File: src/rtl/xfft_frame_sequencer.sv
// Frame sequencer for an AXI-stream FFT core: one config word per frame, tlast generation, result frame counting.
// Optional result framing check is compiled in when XFFT_SEQ_LAST_CHECK_EN is defined.
module xfft_frame_sequencer #(
  parameter int unsigned P_SAMPLE_NUM     = 1,
  parameter int unsigned P_FIXED_WID      = 16,
  parameter int unsigned P_FFT_NUM_SAMPLE = 256,
  parameter int unsigned P_CONFIG_WID     = 16,
  parameter int unsigned P_WID            = 2 * P_SAMPLE_NUM * P_FIXED_WID,
  parameter int unsigned P_BEATS          = P_FFT_NUM_SAMPLE / P_SAMPLE_NUM
) (
  input  logic                    axis_clk,
  input  logic                    axis_reset_n,
  input  logic                    ctl_start,
  input  logic                    ctl_stop,
  input  logic [15:0]             ctl_frames,
  input  logic                    ctl_inverse,
  input  logic [P_CONFIG_WID-2:0] ctl_scale,
  output logic                    sts_busy,
  output logic                    sts_done,
  output logic [15:0]             sts_frame_cnt,
  output logic                    sts_err,
  output logic [7:0]              sts_err_cnt,
  output logic                    m_cfg_tvalid,
  input  logic                    m_cfg_tready,
  output logic [P_CONFIG_WID-1:0] m_cfg_tdata,
  input  logic                    s_axis_tvalid,
  output logic                    s_axis_tready,
  input  logic [P_WID-1:0]        s_axis_tdata,
  output logic                    m_axis_tvalid,
  input  logic                    m_axis_tready,
  output logic [P_WID-1:0]        m_axis_tdata,
  output logic                    m_axis_tlast,
  input  logic                    res_tvalid,
  input  logic                    res_tready,
  input  logic                    res_tlast
);

  localparam int unsigned BEAT_W = (P_BEATS > 1) ? $clog2(P_BEATS) : 1;
  localparam logic [BEAT_W-1:0] LAST_BEAT = BEAT_W'(P_BEATS - 1);

  typedef enum logic [2:0] {IDLE, CFG, DATA, DRAIN, DONE} state_t;

  state_t                  state;
  logic [15:0]             frames;
  logic [15:0]             issued;
  logic [15:0]             done_cnt;
  logic                    stop_pend;
  logic [BEAT_W-1:0]       beat_cnt;
  logic                    busy;
  logic                    done;
  logic                    cfg_valid;
  logic [P_CONFIG_WID-1:0] cfg_word;

  logic        in_data;
  logic        beat_hs;
  logic        res_frame;
  logic        start_acc;
  logic [15:0] issued_nxt;

  // Zero-latency sample path, gated to the DATA phase
  assign in_data       = (state == DATA);
  assign m_axis_tvalid = in_data & s_axis_tvalid;
  assign s_axis_tready = in_data & m_axis_tready;
  assign m_axis_tdata  = s_axis_tdata;
  assign m_axis_tlast  = in_data & (beat_cnt == LAST_BEAT);

  assign beat_hs    = m_axis_tvalid & m_axis_tready;
  assign res_frame  = res_tvalid & res_tready & res_tlast;
  assign start_acc  = (state == IDLE) & ctl_start;
  assign issued_nxt = issued + 16'd1;

  assign sts_busy      = busy;
  assign sts_done      = done;
  assign sts_frame_cnt = done_cnt;
  assign m_cfg_tvalid  = cfg_valid;
  assign m_cfg_tdata   = cfg_word;

  always_ff @(posedge axis_clk) begin
    if (!axis_reset_n) begin
      state     <= IDLE;
      frames    <= '0;
      issued    <= '0;
      done_cnt  <= '0;
      stop_pend <= 1'b0;
      beat_cnt  <= '0;
      busy      <= 1'b0;
      done      <= 1'b0;
      cfg_valid <= 1'b0;
      cfg_word  <= '0;
    end else begin
      // Result monitor runs in every state; a start clears it below
      if (res_frame) done_cnt <= done_cnt + 16'd1;
      case (state)
        IDLE: begin
          if (start_acc) begin
            frames    <= ctl_frames;
            cfg_word  <= {ctl_scale, ~ctl_inverse};
            issued    <= '0;
            done_cnt  <= '0;
            stop_pend <= 1'b0;
            beat_cnt  <= '0;
            busy      <= 1'b1;
            cfg_valid <= 1'b1;
            state     <= CFG;
          end
        end
        CFG: begin
          if (ctl_stop) stop_pend <= 1'b1;
          if (cfg_valid && m_cfg_tready) begin
            cfg_valid <= 1'b0;
            state     <= DATA;
          end
        end
        DATA: begin
          if (ctl_stop) stop_pend <= 1'b1;
          if (beat_hs) begin
            if (beat_cnt == LAST_BEAT) begin
              beat_cnt <= '0;
              issued   <= issued_nxt;
              if ((frames != 16'd0 && issued_nxt == frames) || stop_pend || ctl_stop) begin
                state <= DRAIN;
              end else begin
                cfg_valid <= 1'b1;
                state     <= CFG;
              end
            end else begin
              beat_cnt <= beat_cnt + BEAT_W'(1);
            end
          end
        end
        DRAIN: begin
          if (done_cnt == issued) begin
            done  <= 1'b1;
            state <= DONE;
          end
        end
        DONE: begin
          done  <= 1'b0;
          busy  <= 1'b0;
          state <= IDLE;
        end
        default: state <= IDLE;
      endcase
    end
  end

`ifdef XFFT_SEQ_LAST_CHECK_EN
  logic [BEAT_W-1:0] res_cnt;
  logic              err_q;
  logic [7:0]        err_cnt_q;
  logic              res_hs;
  logic              res_bad;

  // A beat is misframed when tlast disagrees with the expected last position
  assign res_hs  = res_tvalid & res_tready;
  assign res_bad = res_hs & (res_tlast != (res_cnt == LAST_BEAT));

  always_ff @(posedge axis_clk) begin
    if (!axis_reset_n) begin
      res_cnt   <= '0;
      err_q     <= 1'b0;
      err_cnt_q <= '0;
    end else begin
      err_q <= res_bad;
      if (res_hs) res_cnt <= (res_tlast || res_cnt == LAST_BEAT) ? '0 : res_cnt + BEAT_W'(1);
      if (start_acc) err_cnt_q <= '0;
      else if (res_bad && err_cnt_q != 8'hFF) err_cnt_q <= err_cnt_q + 8'd1;
    end
  end

  assign sts_err     = err_q;
  assign sts_err_cnt = err_cnt_q;
`else
  assign sts_err     = 1'b0;
  assign sts_err_cnt = 8'd0;
`endif

endmodule

File: config.mk
export PLATFORM = asap7
export DESIGN_NAME = xfft_frame_sequencer
export DESIGN_NICKNAME = d
export VERILOG_FILES = /design/src/rtl/xfft_frame_sequencer.sv
export SDC_FILE = /design/constraint.sdc
export NUM_CORES = 1
export LEC_CHECK = 0
export BUFFER_PORTS_ARGS = -buffer_cell BUFx2_ASAP7_75t_R
export CAP_MARGIN = 20
export CELL_PAD_IN_SITES_DETAIL_PLACEMENT = 1
export CELL_PAD_IN_SITES_GLOBAL_PLACEMENT = 1
export CORE_MARGIN = 1
export CORE_UTILIZATION = 44
export CORNER = WC
export CTS_BUF_LIST = BUFx16f_ASAP7_75t_R
export DETAILED_ROUTE_END_ITERATION = 12
export GPL_ROUTABILITY_DRIVEN = 1
export HOLD_SLACK_MARGIN = 2.0
export PLACE_DENSITY = 0.95
export REMOVE_ABC_BUFFERS = 1
export SLEW_MARGIN = 0
export SYNTH_ARGS = -nofsm -noshare
export SYNTH_HDL_FRONTEND = slang
export SYNTH_SLANG_ARGS = --single-unit
File: constraint.sdc
# times in ps, capacitances in fF
create_clock -name axis_clk -period 1050 [get_ports axis_clk]
set_input_delay 157.5 -clock axis_clk [delete_from_list [all_inputs] [get_ports axis_clk]]
set_output_delay 157.5 -clock axis_clk [all_outputs]
set_load 2 [all_outputs]
==> results.md, run 1 <==
* Status: complete, no violations
* Synth cell types at 31
* Beginning of the critical path: issued[0]$_SDFFE_PN0P_
* Combinational power share at 0.260
* Antenna cells at 0
* Hold_buf cts at 0
* Die area at 205 um2
* Post-synth top area cell: DFFHQNx1
* Sink Count at 79
* Port-buffer cells at 79
* #FFs+latches synth at 79
* Post-synth top area share at 0.344
* Tot Pwr at 0.228 mW
* YS warnings at 1
* Reg2reg setup slack at 394 ps
* Clock power share at 0.332
* Detail-routed net length per standard cell at 2.12 um
* Worst r2r src: issued[0]$_SDFFE_PN0P_
* Final Hold Fails at 0
* Die width at 14.3 um
* Worst skew pair latency at 66 ps
* Clock Skew at 5.13 ps
* Worst Setup Start Kind: flip-flop
* Hpwl dp at 1.06 mm
* Max Cap Violations at 0
* Pwr/cell area at 3210 mW/mm2
* GPL Wtd Cong at 0.586
* Hold Crit Class: flip-flop to flip-flop
* Nets at 618
* Syn avg cell area at 0.122 um2
* Reg power frac at 0.408
* First-pass GRT wire length at 2.14 mm
* Clock root cell: BUFx16f
* Via count at 4335
* Gate Count Post-Synth at 549
* Inserted Clock Buffers at 9
* Net Switching at 0.0640 mW
* Post-route ant nets at 0
* Largest net degree at the start of global routing at 46
* CP Capture Type: flip-flop
* Post-DR vias/cell at 6.78
* Die Height at 14.3 um
* Hold Crit Start: issued[14]$_SDFFE_PN0P_
* Max Transition Viols Final at 0
* Tmin final at 656 ps
* Critical Path AT at 697 ps
* First DRT Iteration DRCs at 93
* Share of post-route cells with drive strength above 1 at 0.415
* Peak supply drop at 1.01 mV
* Achievable frequency at 1520 MHz
* CTS H-tree lvls at 3
* Setup violators final at 0
* Vias in the first global route at 4477
* CTS tree: built
* Area grow syn2layout at 6.32%
* Clk buf depth at 2
* Mapped Area at 66.9 um2
* Core Footprint at 149 um2
* Hold WS at 98.8 ps
* Clock Pin Slew Worst Setup and Hold Paths at 16 ps
* Period utilisation layout at 0.625
* Worst endpoint required time at 1091 ps
* # Post-CTS Setup Buffers at 0
* Tightest Pin Transition at 235 ps
* WL final at 1.35 mm
* Crit path kind: flip-flop to flip-flop
* Ports at 153
* Cell internal pwr at 0.163 mW
* Fin worst setup slack at 394 ps
* Switch share at 0.281
* Leakage at 927 nW
* Global route overflow at 0
* RSZ-0062 raised after global routing: false
* Cts repair resizes at 0
* Remaining DRCs at 0
* Sequential cell area fraction in the yosys report at 0.344
* Site Rows at 45
* Top cells by area, synth: DFFHQNx1, BUFx2, NAND2x1, XOR2x2, OA211x2
* TritonRoute pass-1 iters at 4
* Total track usage at 0.0804
* Initial Utilization at 0.449
* CP max FO at 10
* Final setup TNS at 0 ps
* Post-place setup slack at 364 ps
* Relative slew margins at 0.264
==> metrics by stage <==
stage / util / cells / cell area (um2)
finish: 0.477 / 639 / 71.1
global route: 0.477 / 639 / 71.1
CTS: 0.477 / 639 / 71.1
detailed placement: 0.455 / 623 / 67.8
global placement: 0.455 / 623 / 67.8
floorplan: - / 453 / 59.4
==> synth_stat cells (all sizes together) <==
cell	n
XNOR2	19
OR3	19
OA211	33
XOR2	27
TIELO	1
NAND2	55
DFFHQN	79
AO32	7
OA21	18
NAND3	3
AND4	2
OAI21	14
OR2	17
AND3	27
AND2	18
AO21	17
NOR2	10
BUF	104
AOI211	1
AOI21	2
OR5	7
INV	54
AND5	2
AO221	1
NOR3	1
OR4	9
OAI22	2
==> flip-flops by register name, indices dropped and copies added, names as in the netlist <==
| name | flops |
|---|---|
| state | 3 |
| m_cfg_tdata | 16 |
| frames | 16 |
| sts_busy | 1 |
| issued | 16 |
| beat_cnt | 8 |
| sts_frame_cnt | 16 |
| stop_pend | 1 |
| m_cfg_tvalid | 1 |
| sts_done | 1 |
==> worst max-delay path, cell delays in order (launching register included) <==
cell and delay, ps:
DFFHQNx1 127, OR5x1 123, OR4x2 100, OR3x1 58
XNOR2x1 41, XOR2x2 45, OR5x1 72, OR2x2 41
AOI211x1 21
==> power by group through the flow <==
stage	Combinational, mW	Clock (mW)	Sequential (mW)
floorplan	0.0484	0	0.0933
detailed placement	0.0591	0	0.0948
CTS	0.0595	0.0763	0.0931
global placement	0.0579	0	0.0945
global route	0.0622	0.0787	0.0938
finish	0.0592	0.0756	0.0931
==> placed cells by master, fill, tap and decap left out, drive strengths merged, types with 14 or more instances in the layout <==
cell type	count
DFFHQN	79
AND3	27
OA211	33
OA21	18
AND2	18
BUF	89
OR3	19
INV	61
XOR2	27
AO21	17
OR2	17
OAI21	14
NAND2	55
XNOR2	19
==> metal layers <==
layer / wire, um / up-vias / global-route usage
M2: 522 / 2253 / 0.170
M6: 35 / 4 / 0.0201
M1: - / 1715 / -
M5: 72 / 36 / 0.0278
M3: 580 / 227 / 0.142
M7: 0 / - / 0
M4: 141 / 100 / 0.0453
==> worst paths after layout <==
kind                                           endpoint  cells after the start
worst max-delay path              state[1]$_SDFFE_PN0P_                      8
worst min-delay path            issued[14]$_SDFFE_PN0P_                      1
worst max register to register    state[1]$_SDFFE_PN0P_                      8
worst min register to register  issued[14]$_SDFFE_PN0P_                      1
==> area by class of cell <==
| class | instances | area [um2] |
|---|---|---|
| well taps | 90 | 2.62 |
| flip-flops and latches | 79 | 23.0 |
| clock inverters | 7 | 0.408 |
| repair buffers | 80 | 5.83 |
| clock buffers | 9 | 2.89 |
| fillers | 972 | 77.8 |
| inverters | 54 | 2.36 |
| tie cells | 9 | 0.394 |
| multi-input cells | 311 | 33.6 |
==> logic make-up after synthesis <==
family                 Yosys count  synth area share
buffers and inverters          158             0.153
flip-flops                      79             0.344
XOR/XNOR                        46             0.111
other                            1          0.000654
AND/OR/NAND/NOR                170             0.235
AO/OA/AOI/OAI                   95             0.157
(Power assumes the default switching activity.)
==> inputs of run 2 (changes only) <==
--- a/config.mk
+++ b/config.mk
@@ -10,13 +10,13 @@
 export CELL_PAD_IN_SITES_DETAIL_PLACEMENT = 1
 export CELL_PAD_IN_SITES_GLOBAL_PLACEMENT = 1
 export CORE_MARGIN = 1
-export CORE_UTILIZATION = 44
+export CORE_UTILIZATION = 37
 export CORNER = WC
 export CTS_BUF_LIST = BUFx16f_ASAP7_75t_R
 export DETAILED_ROUTE_END_ITERATION = 12
 export GPL_ROUTABILITY_DRIVEN = 1
 export HOLD_SLACK_MARGIN = 2.0
-export PLACE_DENSITY = 0.95
+export PLACE_DENSITY = 0.87
 export REMOVE_ABC_BUFFERS = 1
 export SLEW_MARGIN = 0
 export SYNTH_ARGS = -nofsm -noshare
==> constraint.sdc (replaced) <==
# times in ps, capacitances in fF
create_clock -name axis_clk -period 580 [get_ports axis_clk]
set_input_delay 87 -clock axis_clk [delete_from_list [all_inputs] [get_ports axis_clk]]
set_output_delay 87 -clock axis_clk [all_outputs]
set_load 2 [all_outputs]
==> run 2 against run 1 <==
Net effect:
- maximum frequency increased by 17%
- critical path type unchanged
- non-clock buffer count up 22
- wire length up 6.1%
==> results.md, run 2 (same netlist as run 1, synthesis figures left out) <==
* Area grow syn2layout at 9.07% (was 6.32%)
* Post-DR vias/cell at 6.65 (was 6.78)
* CTS H-tree lvls at 3 (unchanged)
* Achievable frequency at 1780 MHz (was 1520 MHz)
* Antenna cells at 0 (unchanged)
* Delay-heaviest family, CP: simple AND/OR/NAND/NOR gates (unchanged)
* Post-DP Area at 69.5 um2 (was 67.8 um2)
* Final Instance Area at 72.9 um2 (was 71.1 um2)
* Core Footprint at 177 um2 (was 149 um2)
* First-pass GRT wire length at 2.25 mm (was 2.14 mm)
* Clock Skew at 6.78 ps (was 5.13 ps)
* Setup violators final at 0 (unchanged)
* Largest net degree at the start of global routing at 66 (was 46)
* CP Capture Type: flip-flop (unchanged)
* Relative slew margins at 0.364 (was 0.264)
* Commonest non-fill, non-tap cells in the layout: BUFx2, DFFHQNx1, INVx1, NAND2x1, OA211x2 (unchanged)
* Remaining DRCs at 0 (unchanged)
* Reg2reg setup slack at 18 ps (was 394 ps)
* Cell mode on critical path: OR5x1 (unchanged)
* Die width at 15.4 um (was 14.3 um)
* CTS tree: built (unchanged)
* Final Hold Fails at 0 (unchanged)
* First DRT Iteration DRCs at 114 (was 93)
* Pwr/cell area at 5660 mW/mm2 (was 3210 mW/mm2)
* Sink Count at 79 (unchanged)
* Leakage at 959 nW (was 927 nW)
* Cts repair resizes at 0 (unchanged)
* Status: complete, no violations (unchanged)
* Post-route ant nets at 0 (unchanged)
* TritonRoute pass-1 iters at 3 (was 4)
* M2 Usage GRT at 0.153 (was 0.170)
* RSZ-0062 raised after global routing: false (unchanged)
* Port-buffer cells at 79 (unchanged)
* Tightest Pin Transition at 203 ps (was 235 ps)
* Buffers & Inverters on Critical Path at 0 (unchanged)
* Hold WS at 69.7 ps (was 98.8 ps)
* Ports at 153 (unchanged)
* GPL Wtd Cong at 0.573 (was 0.586)
* Clock root cell: BUFx16f (unchanged)
* Die area at 239 um2 (was 205 um2)
* Initial Utilization at 0.377 (was 0.449)
* Commonest non-fill, non-tap cell in the layout: BUFx2 (unchanged)
* Tmin final at 562 ps (was 656 ps)
* Cell Chain, Critical Path: OR5x1, OR4x2, OR3x1, XNOR2x1, XOR2x2, OR5x1, OR2x2, AOI211x1 (unchanged)
* M4 Use GR at 0.0359 (was 0.0453)
* Total track usage at 0.0730 (was 0.0804)
* Clk buf depth at 2 (unchanged)
* Share of post-route cells with drive strength above 1 at 0.437 (was 0.415)
* Site Rows at 49 (was 45)
* Worst skew pair latency at 68 ps (was 66 ps)
* Via count at 4442 (was 4335)
* # Post-CTS Setup Buffers at 0 (unchanged)
* Worst Setup Start Kind: flip-flop (unchanged)
* Crit path kind: flip-flop to flip-flop (unchanged)
* Hold Crit Class: input pin to flip-flop (was flip-flop to flip-flop)
* Most used routing layer: M2 (unchanged)
* CP max FO at 6 (was 10)
* Crit-path slowest cell: OR4x2 (was DFFHQNx1)
* Critical Path AT at 604 ps (was 697 ps)
* Nets at 640 (was 618)
* Period utilisation layout at 0.968 (was 0.625)
* Hold_buf cts at 0 (unchanged)
* Worst endpoint required time at 622 ps (was 1091 ps)
* Detail-routed net length per standard cell at 2.15 um (was 2.12 um)
* Inserted Clock Buffers at 9 (unchanged)
* WL final at 1.43 mm (was 1.35 mm)
* Filler cell count in the final layout at 1118 (was 972)
* Peak supply drop at 1.52 mV (was 1.01 mV)
* GRT M3 Usage at 0.134 (was 0.142)
* Clock Pin Slew Worst Setup and Hold Paths at 16 ps (about the same)
* Die Height at 15.4 um (was 14.3 um)
* Max Transition Viols Final at 0 (unchanged)
* Hpwl dp at 1.13 mm (was 1.06 mm)
* Max Cap Violations at 0 (unchanged)
* Vias in the first global route at 4581 (was 4477)
* Global route overflow at 0 (unchanged)
* CP max stage delay at 88 ps (was 127 ps)
==> run 2: changes by cell type in the layout (fill, tap and decap cells not counted), sizes merged <==
| cell | delta |
|---|---|
| BUF | +22 |
| INV | -1 |
==> run 2: cell type report <==
class                      instances  area [um2]  share of cell area
timing repair buffer             102        7.48               0.103
tie                                9       0.394             0.00540
clock buffer                       9        2.89              0.0396
clock inverter                     6       0.365             0.00500
multi-input combinational        311        33.6               0.460
inverter                          54        2.36              0.0324
tap                               98        2.86              0.0392
sequential                        79        23.0               0.316
==> run 2: path summary, 6_finish.rpt <==
check                                        startpoint  cells past startpoint                     endpoint
worst max-delay path             issued[3]$_SDFFE_PN0P_                      8        state[1]$_SDFFE_PN0P_
worst min-delay path                       ctl_scale[3]                      2  m_cfg_tdata[4]$_SDFFE_PN0P_
worst max register to register   issued[3]$_SDFFE_PN0P_                      8        state[1]$_SDFFE_PN0P_
worst min register to register  issued[14]$_SDFFE_PN0P_                      1      issued[14]$_SDFFE_PN0P_
==> run 2: metrics by stage <==
stage / power [mW] / worst slack [ps] / setup TNS, ps / cells / util
2_1_floorplan: 0.256 / -39.6 / -73.1 / 453 / -
6_report: 0.413 / 18.3 / 0 / 668 / 0.412
3_3_place_gp: 0.277 / 26.9 / 0 / 651 / 0.393
3_5_place_dp: 0.279 / 14.7 / 0 / 651 / 0.393
4_1_cts: 0.415 / 13.1 / 0 / 666 / 0.411
5_1_grt: 0.425 / 4.58 / 0 / 668 / 0.412
==> run 2: metal layers <==
metal / vias to the layer above / routed length [um]
M7: - / 0
M4: 89 / 135
M2: 2351 / 560
M3: 217 / 635
M5: 28 / 63
M1: 1757 / -
M6: 0 / 39
==> run 2: power by group <==
| group | internal (mW) | switching, mW | total [mW] |
|---|---|---|---|
| registers | 0.152 | 0.0137 | 0.166 |
| logic | 0.0583 | 0.0513 | 0.110 |
| clock network | 0.0853 | 0.0513 | 0.137 |
| total | 0.296 | 0.116 | 0.413 |
==> run 2: worst register-to-register path: stages, from the launching register on <==
cell and delay [ps]:
DFFHQNx1 79, OR5x1 87, OR4x2 88, OR3x1 58
XNOR2x1 43, XOR2x2 46, OR5x1 73, OR2x2 41
AOI211x1 22
==> inputs of run 3 (changes only) <==
--- a/config.mk
+++ b/config.mk
@@ -5,18 +5,18 @@
 export SDC_FILE = /design/constraint.sdc
 export NUM_CORES = 1
 export LEC_CHECK = 0
-export BUFFER_PORTS_ARGS = -buffer_cell BUFx2_ASAP7_75t_R
 export CAP_MARGIN = 20
 export CELL_PAD_IN_SITES_DETAIL_PLACEMENT = 1
 export CELL_PAD_IN_SITES_GLOBAL_PLACEMENT = 1
 export CORE_MARGIN = 1
-export CORE_UTILIZATION = 37
+export CORE_UTILIZATION = 43
 export CORNER = WC
 export CTS_BUF_LIST = BUFx16f_ASAP7_75t_R
 export DETAILED_ROUTE_END_ITERATION = 12
+export DONT_BUFFER_PORTS = 1
 export GPL_ROUTABILITY_DRIVEN = 1
 export HOLD_SLACK_MARGIN = 2.0
-export PLACE_DENSITY = 0.87
+export PLACE_DENSITY = 0.85
 export REMOVE_ABC_BUFFERS = 1
 export SLEW_MARGIN = 0
 export SYNTH_ARGS = -nofsm -noshare
==> run 3 against run 2 <==
Net effect:
- first-iteration DRC count shrank 45%
- combinational power down 11%
- cell area decreased by 7.9%
- worst hold slack lost 31 ps
- register-to-register slack hardly changed
- core utilization grew 3.4 points
- wire length shrank 4.7%
- sequential share of layout area increased by 2.7 points
==> results.md, run 3 (same netlist as run 1, synthesis figures left out) <==
* Status: complete, no violations (unchanged)
* Net Switching at 0.112 mW (was 0.116 mW)
* Post-route ant nets at 0 (unchanged)
* Site Rows at 45 (was 49)
* Achievable frequency at 1780 MHz (about the same)
* Routed length on M2 at 510 um (was 560 um)
* Tightest Pin Transition at 127 ps (was 203 ps)
* Setup violators final at 0 (unchanged)
* Fin util at 0.445 (was 0.412)
* Total track usage at 0.0803 (was 0.0730)
* Cell internal pwr at 0.288 mW (was 0.296 mW)
* Cts repair resizes at 0 (unchanged)
* RSZ-0062 raised after global routing: false (unchanged)
* Via count at 4142 (was 4442)
* Inserted Clock Buffers at 9 (unchanged)
* # Post-CTS Setup Buffers at 0 (unchanged)
* Nets at 563 (was 640)
* Global route overflow at 0 (unchanged)
* Largest net degree at the start of global routing at 46 (was 66)
* Hold Crit Start: axis_reset_n (was ctl_scale[3])
* CP Capture Type: flip-flop (unchanged)
* Remaining DRCs at 0 (unchanged)
* Ports at 153 (unchanged)
* Area grow syn2layout at 0.458% (was 9.07%)
* CP max FO at 5 (was 6)
* Share of post-route cells with drive strength above 1 at 0.348 (was 0.437)
* Clock power share at 0.341 (was 0.331)
* Relative slew margins at 0.602 (was 0.364)
* Max Transition Viols Final at 0 (unchanged)
* GPL Wtd Cong at 0.607 (was 0.573)
* Sink Count at 79 (unchanged)
* Die Height at 14.5 um (was 15.4 um)
* Clock Pin Slew Worst Setup and Hold Paths at 15 ps (was 16 ps)
* Hpwl dp at 1.07 mm (was 1.13 mm)
* Hold-critical path depth at 1 (was 2)
* Hold_buf cts at 0 (unchanged)
* Clk buf depth at 2 (unchanged)
* Commonest non-fill, non-tap cells in the layout: DFFHQNx1, INVx1, NAND2x1 (was BUFx2, DFFHQNx1, INVx1, NAND2x1, OA211x2)
* Critical R2R Capture: state[1]$_SDFFE_PN0P_ (unchanged)
* Die width at 14.5 um (was 15.4 um)
* Post-DR vias/cell at 7.09 (was 6.65)
* WL final at 1.37 mm (was 1.43 mm)
* Hold Crit Class: input pin to flip-flop (unchanged)
* Period utilisation layout at 0.970 (was 0.968)
* Worst skew pair latency at 66 ps (was 68 ps)
* Antenna cells at 0 (unchanged)
* Die area at 209 um2 (was 239 um2)
* Leakage at 855 nW (was 959 nW)
* Worst endpoint required time at 621 ps (was 622 ps)
* Max Cap Violations at 0 (unchanged)
* CTS tree: built (unchanged)
* Routed length on M3 at 581 um (was 635 um)
* Detail-routed net length per standard cell at 2.34 um (was 2.15 um)
* Switch share at 0.280 (was 0.282)
* Worst Hold End: state[2]$_SDFFE_PN0P_ (was m_cfg_tdata[4]$_SDFFE_PN0P_)
* Worst Setup Start Kind: flip-flop (unchanged)
* Peak supply drop at 1.60 mV (was 1.52 mV)
* Clock root cell: BUFx16f (unchanged)
* Worst Reg2Reg Path Length in Cells at 9 (was 8)
* Port-buffer cells at 0 (was 79)
* Initial Utilization at 0.443 (was 0.377)
* Clock Skew at 4.85 ps (was 6.78 ps)
* Core Footprint at 151 um2 (was 177 um2)
* Pwr/cell area at 5960 mW/mm2 (was 5660 mW/mm2)
* Tmin final at 563 ps (was 562 ps)
* First-pass GRT wire length at 2.12 mm (was 2.25 mm)
* Tot Pwr at 0.401 mW (was 0.413 mW)
* CTS H-tree lvls at 3 (unchanged)
* Reg power frac at 0.415 (was 0.402)
* TritonRoute pass-1 iters at 6 (was 3)
* Critical Path AT at 604 ps (about the same)
* First DRT Iteration DRCs at 63 (was 114)
* Vias in the first global route at 4185 (was 4581)
* Reg2reg setup slack at 17 ps (was 18 ps)
* Crit path kind: flip-flop to flip-flop (unchanged)
* Commonest non-fill, non-tap cell in the layout: DFFHQNx1 (was BUFx2)
* Combinational power share at 0.244 (was 0.267)
* Final Hold Fails at 0 (unchanged)
* Worst r2r src: issued[4]$_SDFFE_PN0P_ (was issued[3]$_SDFFE_PN0P_)
* DR WL M4 at 148 um (was 135 um)
## run 3: cell type report
type | instances | area (um2)
clock inverters | 7 | 0.394
inverters | 54 | 2.36
tie cells | 9 | 0.394
multi-input cells | 311 | 33.6
well taps | 90 | 2.62
flip-flops and latches | 79 | 23.0
clock buffers | 9 | 2.89
repair buffers | 25 | 1.92
fillers | 935 | 83.7
## run 3: worst max path at each step
stage          slack [ps]               endpoint  depth (start not counted)                    from
5_1_grt                 5  state[1]$_SDFFE_PN0P_                          8  issued[4]$_SDFFE_PN0P_
3_3_place_gp           26  state[1]$_SDFFE_PN0P_                          8  issued[4]$_SDFFE_PN0P_
6_report               17  state[1]$_SDFFE_PN0P_                          9  issued[4]$_SDFFE_PN0P_
4_1_cts                 9  state[1]$_SDFFE_PN0P_                          8  issued[4]$_SDFFE_PN0P_
2_1_floorplan         -40  state[1]$_SDFFE_PN0P_                          8  issued[0]$_SDFFE_PN0P_
3_5_place_dp           13  state[1]$_SDFFE_PN0P_                          8  issued[4]$_SDFFE_PN0P_
## run 3: worst max-delay path, stage by stage, from the launching register on
cell      delay, ps
DFFHQNx1         79
OR5x1            90
OR4x2            88
BUFx3            38
NOR2x1           27
XOR2x2           51
XOR2x2           42
OR4x1            61
OR2x2            40
AOI211x1         21
## run 3: power groups by stage
stage | Clock (mW) | Sequential [mW] | Combinational [mW]
4_1_cts | 0.138 | 0.166 | 0.0985
2_1_floorplan | 0 | 0.169 | 0.0871
3_3_place_gp | 0 | 0.169 | 0.0963
3_5_place_dp | 0 | 0.169 | 0.0980
6_report | 0.137 | 0.166 | 0.0979
5_1_grt | 0.143 | 0.167 | 0.103
## run 3: per-layer routing
layer / share of wire / vias up / global-route usage
M1: - / 1604 / -
M2: 0.37 / 2182 / 0.163
M3: 0.43 / 219 / 0.143
M4: 0.11 / 97 / 0.0419
M5: 0.059 / 32 / 0.0344
M6: 0.033 / 8 / 0.0263
M7: 0 / - / 0
## run 3: per-stage QoR
step	instances	setup TNS [ps]	cell area (um2)	hold WS, ps	setup WS, ps
floorplan	453	-73.1	59.4	88.6	-39.6
detailed placement	566	0	63.7	97.2	13.1
global placement	566	0	63.7	96.8	25.7
CTS	582	0	67.0	26.0	8.68
global route	584	0	67.2	31.3	4.86
finish	584	0	67.2	39.0	17.3
